Note: the PDK is modified. The flow below ran on ASAP7 with modified .lib files, in which the cells' delays, pin capacitances and power were randomly rescaled. The results are therefore not those of the original ASAP7. The other PDK files (.lef, .gds, wire RC) are unchanged.

`src/rtl/serial_adder_ctrl.sv`:
```
// rtl/serial_adder_ctrl.sv - bit-serial adder controller driving an external 1-bit full adder
module serial_adder_ctrl #(
   parameter int WIDTH = 8
) (
   input  logic             clk,
   input  logic             rst_n,
   input  logic             start,
   input  logic [WIDTH-1:0] a,
   input  logic [WIDTH-1:0] b,
   input  logic             cin,
   output logic             fa_add1,
   output logic             fa_add2,
   output logic             fa_cin,
   input  logic             fa_sum,
   input  logic             fa_cout,
   output logic             busy,
   output logic             done,
   output logic [WIDTH-1:0] sum,
   output logic             cout
);

   localparam int CW = $clog2(WIDTH);

   typedef enum logic [1:0] {
      IDLE = 2'd0,
      RUN  = 2'd1,
      DONE = 2'd2
   } state_t;

   state_t           state;
   state_t           state_nxt;
   logic [WIDTH-1:0] a_sh;
   logic [WIDTH-1:0] b_sh;
   logic [WIDTH-1:0] sum_sh;
   logic [WIDTH-1:0] sum_sh_nxt;
   logic [CW-1:0]    cnt;
   logic             carry;
   logic             last_bit;
   logic [WIDTH-1:0] sum_q;
   logic             cout_q;
   logic             done_q;

   assign last_bit   = (cnt == CW'(WIDTH - 1));
   assign sum_sh_nxt = {fa_sum, sum_sh[WIDTH-1:1]};

   // State register
   always_ff @(posedge clk or negedge rst_n) begin
      if (!rst_n) begin
         state <= IDLE;
      end else begin
         state <= state_nxt;
      end
   end

   // Next-state decode; the adder stage only sees live bits while RUN
   always_comb begin
      state_nxt = state;
      fa_add1   = 1'b0;
      fa_add2   = 1'b0;
      fa_cin    = 1'b0;
      case (state)
         IDLE: begin
            if (start) begin
               state_nxt = RUN;
            end
         end
         RUN: begin
            fa_add1 = a_sh[0];
            fa_add2 = b_sh[0];
            fa_cin  = carry;
            if (last_bit) begin
               state_nxt = DONE;
            end
         end
         DONE: begin
            state_nxt = IDLE;
         end
         default: begin
            state_nxt = IDLE;
         end
      endcase
   end

   // Operand shifters, carry, bit counter and result capture
   always_ff @(posedge clk or negedge rst_n) begin
      if (!rst_n) begin
         a_sh   <= '0;
         b_sh   <= '0;
         sum_sh <= '0;
         cnt    <= '0;
         carry  <= 1'b0;
         sum_q  <= '0;
         cout_q <= 1'b0;
      end else begin
         case (state)
            IDLE: begin
               if (start) begin
                  a_sh   <= a;
                  b_sh   <= b;
                  carry  <= cin;
                  cnt    <= '0;
                  sum_sh <= '0;
                  sum_q  <= '0;
                  cout_q <= 1'b0;
               end
            end
            RUN: begin
               a_sh   <= a_sh >> 1;
               b_sh   <= b_sh >> 1;
               carry  <= fa_cout;
               sum_sh <= sum_sh_nxt;
               // Hold on the final bit so the counter never wraps inside RUN
               if (!last_bit) begin
                  cnt <= cnt + CW'(1);
               end else begin
                  sum_q  <= sum_sh_nxt;
                  cout_q <= fa_cout;
               end
            end
            default: begin
            end
         endcase
      end
   end

   // Registered completion pulse, high exactly while in DONE
   always_ff @(posedge clk or negedge rst_n) begin
      if (!rst_n) begin
         done_q <= 1'b0;
      end else begin
         done_q <= (state_nxt == DONE);
      end
   end

   assign busy = (state != IDLE);
   assign done = done_q;
   assign sum  = sum_q;
   assign cout = cout_q;

endmodule

```
`config.mk`:
```
export PLATFORM = asap7
export DESIGN_NAME = serial_adder_ctrl
export DESIGN_NICKNAME = d
export VERILOG_FILES = /design/src/rtl/serial_adder_ctrl.sv
export SDC_FILE = /design/constraint.sdc
export NUM_CORES = 1
export LEC_CHECK = 0
export BUFFER_PORTS_ARGS = -buffer_cell BUFx2_ASAP7_75t_R
export CORE_ASPECT_RATIO = 0.7
export CORE_MARGIN = 1
export CORE_UTILIZATION = 51
export CORNER = WC
export CTS_CLUSTER_DIAMETER = 5
export DETAILED_ROUTE_END_ITERATION = 10
export HOLD_SLACK_MARGIN = 3.0
export MAX_ROUTING_LAYER = M5
export PLACE_DENSITY = 0.89
export SYNTH_ARGS = -nofsm -noshare
export SYNTH_HDL_FRONTEND = slang
export SYNTH_SLANG_ARGS = --single-unit
export WC_NLDM_LIB_FILES = /design/modified/asap7sc7p5t_AO_RVT_SS_nldm_211120.lib /design/modified/asap7sc7p5t_INVBUF_RVT_SS_nldm_220122.lib /design/modified/asap7sc7p5t_OA_RVT_SS_nldm_211120.lib /design/modified/asap7sc7p5t_SIMPLE_RVT_SS_nldm_211120.lib /design/modified/asap7sc7p5t_SEQ_RVT_SS_nldm_220123.lib
```
`constraint.sdc`:
```
# times in ps, capacitances in fF
create_clock -name clk -period 500 [get_ports clk]
set_clock_uncertainty 5 [all_clocks]
set_input_delay 0 -clock clk [delete_from_list [all_inputs] [get_ports clk]]
set_output_delay 0 -clock clk [all_outputs]
set_load 5 [all_outputs]
```
`asap7_excerpts/config.mk`:
```
# Some lines of asap7/config.mk
# The design's config.mk overrides what is set with ?=.
export DONT_USE_CELLS          = *x1p*_ASAP7* *xp*_ASAP7*
export DONT_USE_CELLS          += SDF* ICG*
export PLACE_DENSITY ?= 0.60
export MIN_ROUTING_LAYER       ?= M2
export MIN_CLK_ROUTING_LAYER   ?= M4
export MAX_ROUTING_LAYER       ?= M7
```
`asap7_excerpts/tech.lef`:
```
# Some lines of asap7/lef/asap7_tech_1x_201209.lef
LAYER M1
  TYPE ROUTING ;
  DIRECTION VERTICAL ;
  PITCH 0.036 ;
  WIDTH 0.018 ;
END M1
LAYER M2
  TYPE ROUTING ;
  DIRECTION HORIZONTAL ;
  WIDTH 0.018 ;
  PITCH 0.045 0.036 ;
END M2
LAYER M3
  TYPE ROUTING ;
  DIRECTION VERTICAL ;
  PITCH 0.036 ;
  WIDTH 0.018 ;
END M3
LAYER M4
  TYPE ROUTING ;
  DIRECTION HORIZONTAL ;
  PITCH 0.048 ;
  WIDTH 0.024 ;
END M4
LAYER M5
  TYPE ROUTING ;
  DIRECTION VERTICAL ;
  PITCH 0.048 ;
  WIDTH 0.024 ;
END M5
LAYER M6
  TYPE ROUTING ;
  DIRECTION HORIZONTAL ;
  PITCH 0.064 ;
  WIDTH 0.032 ;
END M6
LAYER M7
  TYPE ROUTING ;
  DIRECTION VERTICAL ;
  PITCH 0.064 ;
  WIDTH 0.032 ;
  TYPE ROUTING ;
  DIRECTION VERTICAL ;
END M7
# Some lines of asap7/lef/asap7sc7p5t_28_R_1x_220121a.lef
SITE asap7sc7p5t
  CLASS CORE ;
  SIZE 0.054 BY 0.270 ;
END asap7sc7p5t
```
`asap7_excerpts/setRC.tcl`:
```
# Some lines of asap7/setRC.tcl
# kohm/um and fF/um, for estimates until the routed wires are extracted.
set_layer_rc -layer M2 -resistance 4.62311E-02 -capacitance 1.84542E-01
set_layer_rc -layer M3 -resistance 3.63251E-02 -capacitance 1.53955E-01
set_layer_rc -layer M4 -resistance 2.03083E-02 -capacitance 1.89434E-01
set_layer_rc -layer M5 -resistance 1.93005E-02 -capacitance 1.71593E-01
set_layer_rc -layer M6 -resistance 1.18619E-02 -capacitance 1.76146E-01
set_layer_rc -layer M7 -resistance 1.25311E-02 -capacitance 1.47030E-01
set_wire_rc -signal -resistance 3.23151E-02 -capacitance 1.73323E-01
set_wire_rc -clock -resistance 5.13971E-02 -capacitance 1.44549E-01
```
`asap7_excerpts/modified/cells.lib`:
```
/* modified .lib: these are not the original PDK's values */
/* Excerpt of the modified library that the flow read. It holds, for a selection of cell families,
   the type with the most total area after synthesis (run 1). It also covers part of the worst setup
   path after synthesis (run 1). Some of that path's arcs have their delay table, with only the
   index points near the path's slews and loads. Of an arc's conditions, only those that set its
   delay on the path are kept. The other tables are samples, cut to their first index points. All
   files have the units and conditions of the first. Everything else is left out. */
/* /design/modified/asap7sc7p5t_AO_RVT_SS_nldm_211120.lib (modified) */
library (asap7sc7p5t_AO_RVT_SS_nldm_211120) {
  delay_model : table_lookup;
  capacitive_load_unit (1,ff);
  leakage_power_unit : "1pW";
  time_unit : "1ps";
  voltage_unit : "1V";
  nom_voltage : 0.63;
  lu_table_template (delay_template_7x7_x1) {
    variable_1 : input_net_transition;
    variable_2 : total_output_net_capacitance;
  }
  power_lut_template (power_template_7x7_x1) {
    variable_1 : input_transition_time;
    variable_2 : total_output_net_capacitance;
  }
  cell (AOI21x1_ASAP7_75t_R) {
    area : 0.11664;
    leakage_power () {
      value : 777.771;
    }
    pin (Y) {
      direction : output;
      function : "(!A1 * !B) + (!A2 * !B)";
      timing () {
        related_pin : "B";
        timing_sense : negative_unate;
        timing_type : combinational;
        when : "(A1 * !A2)";
        cell_rise (delay_template_7x7_x1) {
          index_1 ("20, 40, 80");
          index_2 ("0.36, 0.72");
          values ( \
            "28.1596, 32.1407", \
            "35.3272, 40.5816", \
            "44.1961, 51.3168" \
          );
        }
      }
      internal_power () {
        related_pin : "B";
        when : "(!A1 * !A2)";
        rise_power (power_template_7x7_x1) {
          index_1 ("5, 10");
          index_2 ("0.36, 0.72, 1.44");
          values ( \
            "0.162528, 0.164518, 0.166454", \
            "0.159727, 0.160783, 0.163522" \
          );
        }
      }
    }
    pin (A1) {
      direction : input;
      capacitance : 1.11181;
    }
    pin (A2) {
      direction : input;
      capacitance : 0.95618;
    }
    pin (B) {
      direction : input;
      capacitance : 1.15166;
    }
  }
}
/* /design/modified/asap7sc7p5t_INVBUF_RVT_SS_nldm_220122.lib (modified) */
library (asap7sc7p5t_INVBUF_RVT_SS_nldm_211120) {
  lu_table_template (delay_template_7x7_x1) {
    variable_1 : input_net_transition;
    variable_2 : total_output_net_capacitance;
  }
  cell (BUFx2_ASAP7_75t_R) {
    area : 0.0729;
    leakage_power () {
      value : 1433.28;
    }
    pin (Y) {
      direction : output;
      function : "A";
      timing () {
        related_pin : "A";
        timing_sense : positive_unate;
        timing_type : combinational;
        cell_rise (delay_template_7x7_x1) {
          index_1 ("40, 80");
          index_2 ("5.76, 11.52");
          values ( \
            "69.7604, 94.8788", \
            "83.8914, 109.187" \
          );
        }
      }
    }
    pin (A) {
      direction : input;
      capacitance : 0.44572;
    }
  }
  cell (INVx1_ASAP7_75t_R) {
    area : 0.04374;
    leakage_power () {
      value : 530.369;
    }
    pin (Y) {
      direction : output;
      function : "!A";
    }
    pin (A) {
      direction : input;
      capacitance : 0.457225;
    }
  }
  cell (INVx2_ASAP7_75t_R) {
    area : 0.05832;
    pin (Y) {
      direction : output;
      function : "!A";
      timing () {
        related_pin : "A";
        timing_sense : negative_unate;
        timing_type : combinational;
        cell_rise (delay_template_7x7_x1) {
          index_1 ("20, 40, 80");
          index_2 ("2.88, 5.76");
          values ( \
            "26.1747, 38.7027", \
            "35.1579, 48.8221", \
            "47.0486, 66.2893" \
          );
        }
      }
    }
    pin (A) {
      direction : input;
      capacitance : 0.876394;
    }
  }
}
/* /design/modified/asap7sc7p5t_OA_RVT_SS_nldm_211120.lib (modified) */
library (asap7sc7p5t_OA_RVT_SS_nldm_211120) {
  lu_table_template (delay_template_7x7_x1) {
    variable_1 : input_net_transition;
    variable_2 : total_output_net_capacitance;
  }
  power_lut_template (power_template_7x7_x1) {
    variable_1 : input_transition_time;
    variable_2 : total_output_net_capacitance;
  }
  cell (OA211x2_ASAP7_75t_R) {
    area : 0.11664;
    leakage_power () {
      value : 1189.7;
    }
    pin (Y) {
      direction : output;
      function : "(A1 * B * C) + (A2 * B * C)";
      timing () {
        related_pin : "C";
        timing_sense : positive_unate;
        timing_type : combinational;
        when : "(A1 * A2 * B)";
        cell_fall (delay_template_7x7_x1) {
          index_1 ("40, 80");
          index_2 ("1.44, 2.88");
          values ( \
            "128.589, 140.477", \
            "157.198, 168.936" \
          );
        }
      }
      internal_power () {
        related_pin : "C";
        when : "(!A1 * A2 * B)";
        rise_power (power_template_7x7_x1) {
          index_1 ("5, 10");
          index_2 ("1.44, 2.88");
          values ( \
            "0.139878, 0.143544", \
            "0.13922, 0.142897" \
          );
        }
      }
    }
    pin (A1) {
      direction : input;
      capacitance : 0.411791;
    }
    pin (A2) {
      direction : input;
      capacitance : 0.438077;
    }
    pin (B) {
      direction : input;
      capacitance : 0.332097;
    }
    pin (C) {
      direction : input;
      capacitance : 0.341392;
    }
  }
  cell (OAI21x1_ASAP7_75t_R) {
    area : 0.11664;
    pin (Y) {
      direction : output;
      function : "(!A1 * !A2) + (!B)";
      timing () {
        related_pin : "A2";
        timing_sense : negative_unate;
        timing_type : combinational;
        cell_fall (delay_template_7x7_x1) {
          index_1 ("40, 80, 160, 320");
          index_2 ("0.72, 1.44, 2.88");
          values ( \
            "35.8824, 43.1853, 56.5959", \
            "46.8054, 56.3164, 72.4955", \
            "61.3337, 74.3419, 95.8968", \
            "80.616, 98.3672, 128.057" \
          );
        }
      }
    }
    pin (A1) {
      direction : input;
      capacitance : 0.935698;
    }
    pin (A2) {
      direction : input;
      capacitance : 0.795674;
    }
    pin (B) {
      direction : input;
      capacitance : 1.06248;
    }
  }
}
/* /design/modified/asap7sc7p5t_SIMPLE_RVT_SS_nldm_211120.lib (modified) */
library (asap7sc7p5t_SIMPLE_RVT_SS_nldm_211120) {
  lu_table_template (delay_template_7x7_x1) {
    variable_1 : input_net_transition;
    variable_2 : total_output_net_capacitance;
  }
  cell (AND2x2_ASAP7_75t_R) {
    area : 0.08748;
    leakage_power () {
      value : 903.384;
    }
    pin (Y) {
      direction : output;
      function : "(A * B)";
      timing () {
        related_pin : "A";
        timing_sense : positive_unate;
        timing_type : combinational;
        cell_rise (delay_template_7x7_x1) {
          index_1 ("5, 10");
          index_2 ("1.44, 2.88");
          values ( \
            "36.2644, 43.5359", \
            "38.0919, 45.3597" \
          );
        }
      }
    }
    pin (A) {
      direction : input;
      capacitance : 0.407221;
    }
    pin (B) {
      direction : input;
      capacitance : 0.446253;
    }
  }
  cell (NAND2x1_ASAP7_75t_R) {
    area : 0.08748;
    leakage_power () {
      value : 469.154;
    }
    pin (Y) {
      direction : output;
      function : "(!A) + (!B)";
      timing () {
        related_pin : "A";
        timing_sense : negative_unate;
        timing_type : combinational;
        cell_rise (delay_template_7x7_x1) {
          index_1 ("5, 10");
          index_2 ("0.72, 1.44, 2.88");
          values ( \
            "16.002, 21.076, 31.0102", \
            "17.7597, 22.8772, 32.8527" \
          );
        }
      }
    }
    pin (A) {
      direction : input;
      capacitance : 0.943397;
    }
    pin (B) {
      direction : input;
      capacitance : 0.942933;
    }
  }
  cell (NOR2x1_ASAP7_75t_R) {
    area : 0.08748;
    leakage_power () {
      value : 554.537;
    }
    pin (Y) {
      direction : output;
      function : "(!A * !B)";
      timing () {
        related_pin : "A";
        timing_sense : negative_unate;
        timing_type : combinational;
        cell_rise (delay_template_7x7_x1) {
          index_1 ("5, 10");
          index_2 ("0.72, 1.44");
          values ( \
            "20.2198, 26.9625", \
            "22.5864, 29.379" \
          );
        }
      }
    }
    pin (A) {
      direction : input;
      capacitance : 0.911999;
    }
    pin (B) {
      direction : input;
      capacitance : 0.926984;
    }
  }
  cell (OR3x1_ASAP7_75t_R) {
    area : 0.08748;
    leakage_power () {
      value : 865.253;
    }
    pin (Y) {
      direction : output;
      function : "(A) + (B) + (C)";
      timing () {
        related_pin : "A";
        timing_sense : positive_unate;
        timing_type : combinational;
        cell_rise (delay_template_7x7_x1) {
          index_1 ("5, 10, 20");
          index_2 ("0.72, 1.44, 2.88");
          values ( \
            "30.0312, 37.6392, 52.2177", \
            "32.7538, 40.3992, 55.0463", \
            "38.1832, 45.788, 60.2687" \
          );
        }
      }
    }
    pin (A) {
      direction : input;
      capacitance : 0.472294;
    }
    pin (B) {
      direction : input;
      capacitance : 0.439377;
    }
    pin (C) {
      direction : input;
      capacitance : 0.439825;
    }
  }
  cell (TIEHIx1_ASAP7_75t_R) {
    area : 0.04374;
    leakage_power () {
      value : 0.451408;
    }
    pin (H) {
      direction : output;
      function : "1";
    }
  }
}
/* /design/modified/asap7sc7p5t_SEQ_RVT_SS_nldm_220123.lib (modified) */
library (asap7sc7p5t_SEQ_RVT_SS_nldm_220123) {
  lu_table_template (delay_template_7x7) {
    variable_1 : input_net_transition;
    variable_2 : total_output_net_capacitance;
  }
  power_lut_template (passive_power_template_7x1) {
    variable_1 : input_transition_time;
  }
  cell (DFFASRHQNx1_ASAP7_75t_R) {
    area : 0.37908;
    leakage_power () {
      value : 1521.67;
    }
    pin (QN) {
      direction : output;
      function : "IQN";
      timing () {
        related_pin : "CLK";
        timing_sense : non_unate;
        timing_type : rising_edge;
        cell_fall (delay_template_7x7) {
          index_1 ("5, 10");
          index_2 ("1.44, 2.88");
          values ( \
            "104.947, 121.556", \
            "107.115, 123.727" \
          );
        }
      }
    }
    pin (CLK) {
      direction : input;
      capacitance : 0.338506;
      internal_power () {
        when : "(!D * !RESETN * !SETN * !QN)";
        rise_power (passive_power_template_7x1) {
          index_1 ("5, 10");
          values ( \
            "0.271703, 0.269691" \
          );
        }
      }
    }
    pin (D) {
      direction : input;
      capacitance : 0.411693;
    }
    pin (RESETN) {
      direction : input;
      capacitance : 0.54914;
    }
    pin (SETN) {
      direction : input;
      capacitance : 0.8006;
    }
    ff (IQN,IQNN) {
      clear : "!SETN";
      clocked_on : "CLK";
      next_state : "!D";
      preset : "!RESETN";
    }
  }
}
```
The following results are with the modified .lib, not the original.
The excerpt's cells in the synthesized netlist (run 1)
{ "synth_cells_by_type": {"columns": ["lib_cell", "n", "area_um2"], "rows": [
  ["DFFASRHQNx1", 38, 14.405],
  ["OA211x2", 17, 1.983],
  ["AOI21x1", 14, 1.633],
  ["OR3x1", 15, 1.312],
  ["INVx1", 28, 1.225],
  ["BUFx2", 10, 0.729],
  ["OAI21x1", 3, 0.350],
  ["AND2x2", 3, 0.262],
  ["NAND2x1", 3, 0.262],
  ["NOR2x1", 2, 0.175],
  ["INVx2", 2, 0.117],
  ["TIEHIx1", 1, 0.044],
  ["other types (12)", 48, 5.584],
  ["all cells", 184, 28.081]
]} }

Worst setup path after synthesis (run 1), arc by arc
No wires, ideal clock.
{ "synth_launch": {"path_kind": "reg-to-reg", "launch_clock_arrival_ps": 0.0} }
{ "synth_path_arcs": {"columns": ["lib_cell", "pins", "edges", "input_transition_ps", "load_fF", "arc_delay_ps", "t_out_ps"], "rows": [
  ["DFFASRHQNx1", "CLK->QN", "rise->fall", 0.0, 2.71, 117.5, 117.5],
  ["INVx2", "A->Y", "fall->rise", 68.3, 3.15, 45.2, 162.7],
  ["BUFx2", "A->Y", "rise->rise", 54.5, 9.23, 90.0, 252.8],
  ["OAI21x1", "A2->Y", "rise->fall", 95.8, 0.34, 44.2, 297.0],
  ["OA211x2", "C->Y", "fall->fall", 47.1, 1.15, 131.2, 428.2],
  ["AOI21x1", "B->Y", "fall->rise", 44.0, 0.41, 37.0, 465.2]
]} }
{ "synth_capture": {"t_arrival_ps": 465.2, "required_ps": 445.0, "slack_ps": -20.2} }

The following results are with the modified .lib, not the original.
==> flow_summary.yaml, run 1 <==
pwr:
  power_density_mw_per_mm2: 10980
  combPwrFrac: 0.525
  p_switching_mw: 0.1589
  p_total_mw: 0.4275
  vdd_ir_drop_max_mv: 4.833
  pwr-share-seq: 0.390
  p_clk_frac: 0.085
  p_sw_frac: 0.3717
  p_int_mw: 0.2684
  leakagePower_nw: 241.3
routing:
  vias: 2451
  wl_m4_um: 97
  drtIter0Drc: 122
  firstDrtPassIters: 4
  antenna_left: 0
  vias_per_cell: 6.924
  wl_m3_um: 352
  wl_m2_um: 201
  drc: 0
  post_drt_wl_per_cell_um: 1.915
  wirelength_um: 678
timing:
  whs_ps: 7.524
  setup_viol: 27
  fin_ws_ps: -34.94
  relSlewSlack: 0.3721
  tightest_slew_ps: 200.9
  drv_slew: 0
  timing.final.crit_period_ps: 534.9
  finalCritPeriodShare: 1.070
  rsz0062_at_grt: "true"
  fmax_ghz: 1.869
  finalHoldViolCount: 0
worst_setup_path:
  crit_family: "compound AO/OA/AOI/OAI gates"
  cp.required_ps: 559
  slowest_delay_ps: 136
  crit_type: "register to register"
  critPathCaptureType: "register"
  cp_cell_sequence: "BUFx3, INVx4, BUFx6f, OR3x1, OA211x2, AOI21x1"
  worstPathArrival_ps: 594
  start_kind: "register"
  timing.rr.start: "done"
  cp_slowest_cell: "DFFASRHQNx1"
  path_buf_inv: 3
  startpoint: "done"
  cp_max_fo: 8
yosys:
  synthFlopType: "DFFASRHQNx1"
  synthCells: 184
  syn_area_um2: 28.08
  ys_warn_count: 1
  async_flop_share: 1.000
  ys_ff_latch: 38
  synth-seq-area-share: 0.5130
  synth_area_per_cell_um2: 0.1526
  synth_cell_types: 24
floorplanning:
  chipHeight_um: 8.208
  row_count: 22
  fp.coreArea_um2: 52.28
  io_pins: 36
  design.die.area_um2: 89.20
  start_util: 0.5371
  die_w_um: 10.87
hold_path:
  hold_start: "start"
  hold_path.class: "input port to register"
clock_network:
  cts-root-buf: "BUFx2"
  htree_num_levels: 2
  clkLatencyLatePin_ps: 107
  clk_path_buf_depth: 2
  numCtsBuffers: 5
  numClockSinks: 38
  clkTransAtPathRegs_ps: 65
  cts_tree: "built"
placement:
  dp_hpwl_um: 439.7
  portBuffers: 35
  dp_slack_ps: -27.64
  gp_congestion: 0.5829
layout:
  drive_above_1_share: 0.4355
  insertedDiodeCount: 0
  synthToLayoutAreaGrowth_pct: 38.63
  nets: 331
global_route:
  grt_pass1_vias: 2254
  global_route.overflow_total: 0
  grt_pass1_wl_mm: 1.071
  grtUsageTotal: 0.1218
  grt_max_degree: 32
outcome:
  status: "finished with violations"
  violations: "negative setup slack"
job:
  cap_viol_max_count: 0
==> cells in the mapped netlist (2+ instances only) <==
library cell	count	share of area
OAI21x1	3	0.012
AO22x1	6	0.028
OAI22x1	13	0.067
INVx2	2	0.0042
NAND2x1	3	0.0093
AND3x1	2	0.0062
AOI21x1	14	0.058
AO221x1	3	0.016
DFFASRHQNx1	38	0.51
AND2x2	3	0.0093
NOR2x1	2	0.0062
BUFx2	10	0.026
BUFx3	3	0.0093
OA21x2	7	0.025
OR3x1	15	0.047
INVx1	28	0.044
AO21x1	9	0.028
OA211x2	17	0.071
==> power by group through the flow <==
stage	Combinational (mW)	Sequential, mW	Clock, mW
floorplan	0.158	0.166	0
global placement	0.192	0.168	0
detailed placement	0.196	0.169	0
CTS	0.213	0.166	0.0361
global route	0.233	0.168	0.0387
finish	0.224	0.167	0.0362
==> layer usage <==
layer  up-vias  track usage  share of wire
M3         266       0.2033           0.52
M4          37      0.02160           0.14
M5           0      0.03118          0.040
M2        1293       0.1989           0.30
M6           0            -              0
M1         855            -              -
M7           -            -              0
==> through the flow <==
| step | instance area [um^2] | util | setup TNS [ps] | instances |
|---|---|---|---|---|
| final | 38.93 | 0.7446 | -551.6 | 354 |
| after global routing | 38.93 | 0.7446 | -714.8 | 354 |
| after CTS | 38.19 | 0.7303 | -379.8 | 347 |
| after detailed placement | 34.25 | 0.6550 | -428.6 | 305 |
| after global placement | 34.25 | 0.6550 | -228.1 | 305 |
| after floorplan | 29.82 | - | -6.832 | 221 |
==> cells in the final DEF (no fill, tap or decap), types with 3 or more instances in the layout <==
cell and instances:
AO221x1 3, OA21x2 8, AOI21x1 14, INVx1 28, OAI22x1 13, BUFx6f 7, OAI21x1 3, OA211x2 17
BUFx3 26, DFFASRHQNx1 38, TIEHIx1 38, OR3x1 15, AO22x1 6, NAND2x1 3, BUFx2 65, AO21x1 8
==> cell families after synthesis <==
logic type / Yosys count / share of synthesized area
buf+inv: 45 / 0.09086
simple gates: 27 / 0.08463
flops: 38 / 0.5130
other cells: 1 / 0.001558
compound gates: 73 / 0.3100
==> sequential cells by signal, indices dropped and copies added (netlist names) <==
signal / flops
a_sh: 8
sum_sh: 7
cnt: 3
sum: 8
b_sh: 8
done: 1
state: 1
carry: 1
cout: 1
==> area by class of cell <==
| class | instances | area (um^2) |
|---|---|---|
| Fill cell | 218 | 13.36 |
| Multi-Input combinational cell | 101 | 11.34 |
| Tap cell | 44 | 1.283 |
| Tie cell | 38 | 1.662 |
| Timing Repair Buffer | 94 | 7.975 |
| Inverter | 31 | 1.443 |
| Clock buffer | 8 | 0.8165 |
| Sequential cell | 38 | 14.41 |
==> worst min-delay path, stage by stage <==
cell     delay [ps]
BUFx2            25
BUFx2            42
AND2x2           55
OAI21x1          34
==> path summary, 6_finish.rpt <==
kind / depth (start not counted) / slack (ps) / end
setup reg to reg: 6 / -35 / b_sh[0]
hold / removal: 4 / 8 / cnt[2]
hold reg to reg: 1 / 96 / sum_sh[6]
max in group asynchronous: 7 / 299 / a_sh[5]
setup / recovery: 6 / -35 / b_sh[0]
min in group asynchronous: 6 / 38 / sum_sh[2]
==> repair_timing <==
item / in CTS / in global routing
hold endpoints to repair: 59 / 5
setup buffers: 6 / 5
hold buffers: 26 / 1
pin swaps: 25 / 9
gates resized for setup: 13 / 5
gates cloned: 2 / 1
setup endpoints to repair: 25 / 29
(Power assumes the default switching activity.)
==> run 2: changes to the inputs <==
clock period = 470 ps   (was 500 ps; I/O delays follow)
The following results are with the modified .lib, not the original.
==> run 2 against run 1 <==
  * The run still ends with negative setup slack unresolved
  * Clock power increased by 7.2%
  * Cell count unchanged
  * Sequential power increased by 7%
  * Register-to-register slack got worse by 36 ps
  * Wire length increased by 5.0%
==> flow_summary.yaml, run 2 (synthesis gave the netlist of run 1 again) <==
outcome:
  status: "finished with violations"
  violations: "negative setup slack"
layout:
  fin_util: 0.7554
  fin_cells: 354
  multi_input_area_um2: 11.49
  drive_above_1_share: 0.4484
  fin_area_um2: 39.50
  final_cell_mix: "64 x BUFx2, 38 x DFFASRHQNx1, 38 x TIEHIx1"
  area.sequential_um2: 14.41
  fillers: 203
  layout_commonest_cell: "BUFx2"
  synthToLayoutAreaGrowth_pct: 40.65
  insertedDiodeCount: 0
  nets: 331
pwr:
  combPwrFrac: 0.537
  p_clk_frac: 0.083
  vdd_ir_drop_max_mv: 4.872
  p_sw_frac: 0.3738
  power_density_mw_per_mm2: 11850
  p_total_mw: 0.4679
  p_switching_mw: 0.1749
  p_int_mw: 0.2927
  pwr-share-seq: 0.381
  leakagePower_nw: 252.3
clock_network:
  numClockSinks: 38
  cts_tree: "built"
  clkTransAtPathRegs_ps: 62
  numCtsBuffers: 5
  htree_num_levels: 2
  clkLatencyLatePin_ps: 106
  cts-root-buf: "BUFx2"
  clk_path_buf_depth: 2
placement:
  dp_hpwl_um: 403.9
  portBuffers: 35
  placed_area_um2: 34.28
  dp.cells: 306
  gp_congestion: 0.5909
  dp_slack_ps: -54.87
worst_setup_path:
  cp.required_ps: 534
  worstPathArrival_ps: 605
  crit_type: "register to register"
  critPathCaptureType: "register"
  start_kind: "register"
  cp_max_fo: 9
global_route:
  grt_pass1_vias: 2172
  grt_pass1_wl_mm: 1.054
  grtUsageTotal: 0.1214
  grt_max_degree: 28
  global_route.overflow_total: 0
job:
  cap_viol_max_count: 0
timing:
  setup_viol: 36
  fin_ws_ps: -71.28
  whs_ps: 18.31
  finalHoldViolCount: 0
  rsz0062_at_grt: "true"
  drv_slew: 0
  tightest_slew_ps: 179.1
  timing.final.crit_period_ps: 541.3
  setup_tns_ps: -1648
  relSlewSlack: 0.4403
  fmax_ghz: 1.847
  finalCritPeriodShare: 1.152
routing:
  drc: 0
  antenna_left: 0
  firstDrtPassIters: 4
  wirelength_um: 712
  vias_per_cell: 6.992
  post_drt_wl_per_cell_um: 2.011
  drtIter0Drc: 103
  vias: 2475
floorplanning:
  design.die.area_um2: 89.20
  chipHeight_um: 8.208
  die_w_um: 10.87
  fp.coreArea_um2: 52.28
  start_util: 0.5371
  row_count: 22
  io_pins: 36
hold_path:
  hold_path.class: "input port to register"
## run 2: cell types whose count changed in the layout (fill, tap and decap cells not counted), sizes merged
cell and delta:
BUF +1, OA21 -1
## run 2: power groups by stage
stage | Combinational, mW | Sequential, mW | Clock [mW]
2_1_floorplan | 0.168 | 0.177 | 0
3_3_place_gp | 0.203 | 0.178 | 0
3_5_place_dp | 0.207 | 0.179 | 0
4_1_cts | 0.228 | 0.176 | 0.0385
5_1_grt | 0.259 | 0.179 | 0.0408
6_report | 0.251 | 0.178 | 0.0388
## run 2: path summary, 6_finish.rpt
path                          start         to  slack, ps  cells past startpoint
max in group asynchronous     rst_n   state[0]        288                      6
setup reg to reg           state[0]    b_sh[6]        -71                      6
setup / recovery           state[0]    b_sh[6]        -71                      6
hold reg to reg             a_sh[4]    a_sh[4]        104                      1
min in group asynchronous     rst_n  sum_sh[4]         20                      5
hold / removal              fa_cout       cout         18                      4
## run 2: layout make-up
class / count / area share
repair buffers: 95 / 0.2126
inverters: 31 / 0.03654
well taps: 44 / 0.03248
tie cells: 38 / 0.04208
multi-input cells: 100 / 0.2909
clock buffers: 8 / 0.02067
flip-flops and latches: 38 / 0.3647
## run 2: layer usage
layer,wire length (um),global-route usage
M5,28,0.03070
M6,0,-
M2,218,0.2071
M4,106,0.02734
M7,0,-
M3,358,0.1909
## run 2: critical path, stage by stage, from the launching register on
cell and delay, ps:
DFFASRHQNx1 115, BUFx3 47, INVx3 16, OA21x2 103, BUFx6f 65, OA211x2 112
AOI21x1 40
## run 2: repair_timing
item	CTS	global route
endpoints found under the setup margin	28	38
hold buffers	27	0
setup buffers	7	4
gates resized for setup	17	20
pin swaps	10	9
cloned	2	1
hold endpoints to repair	59	0
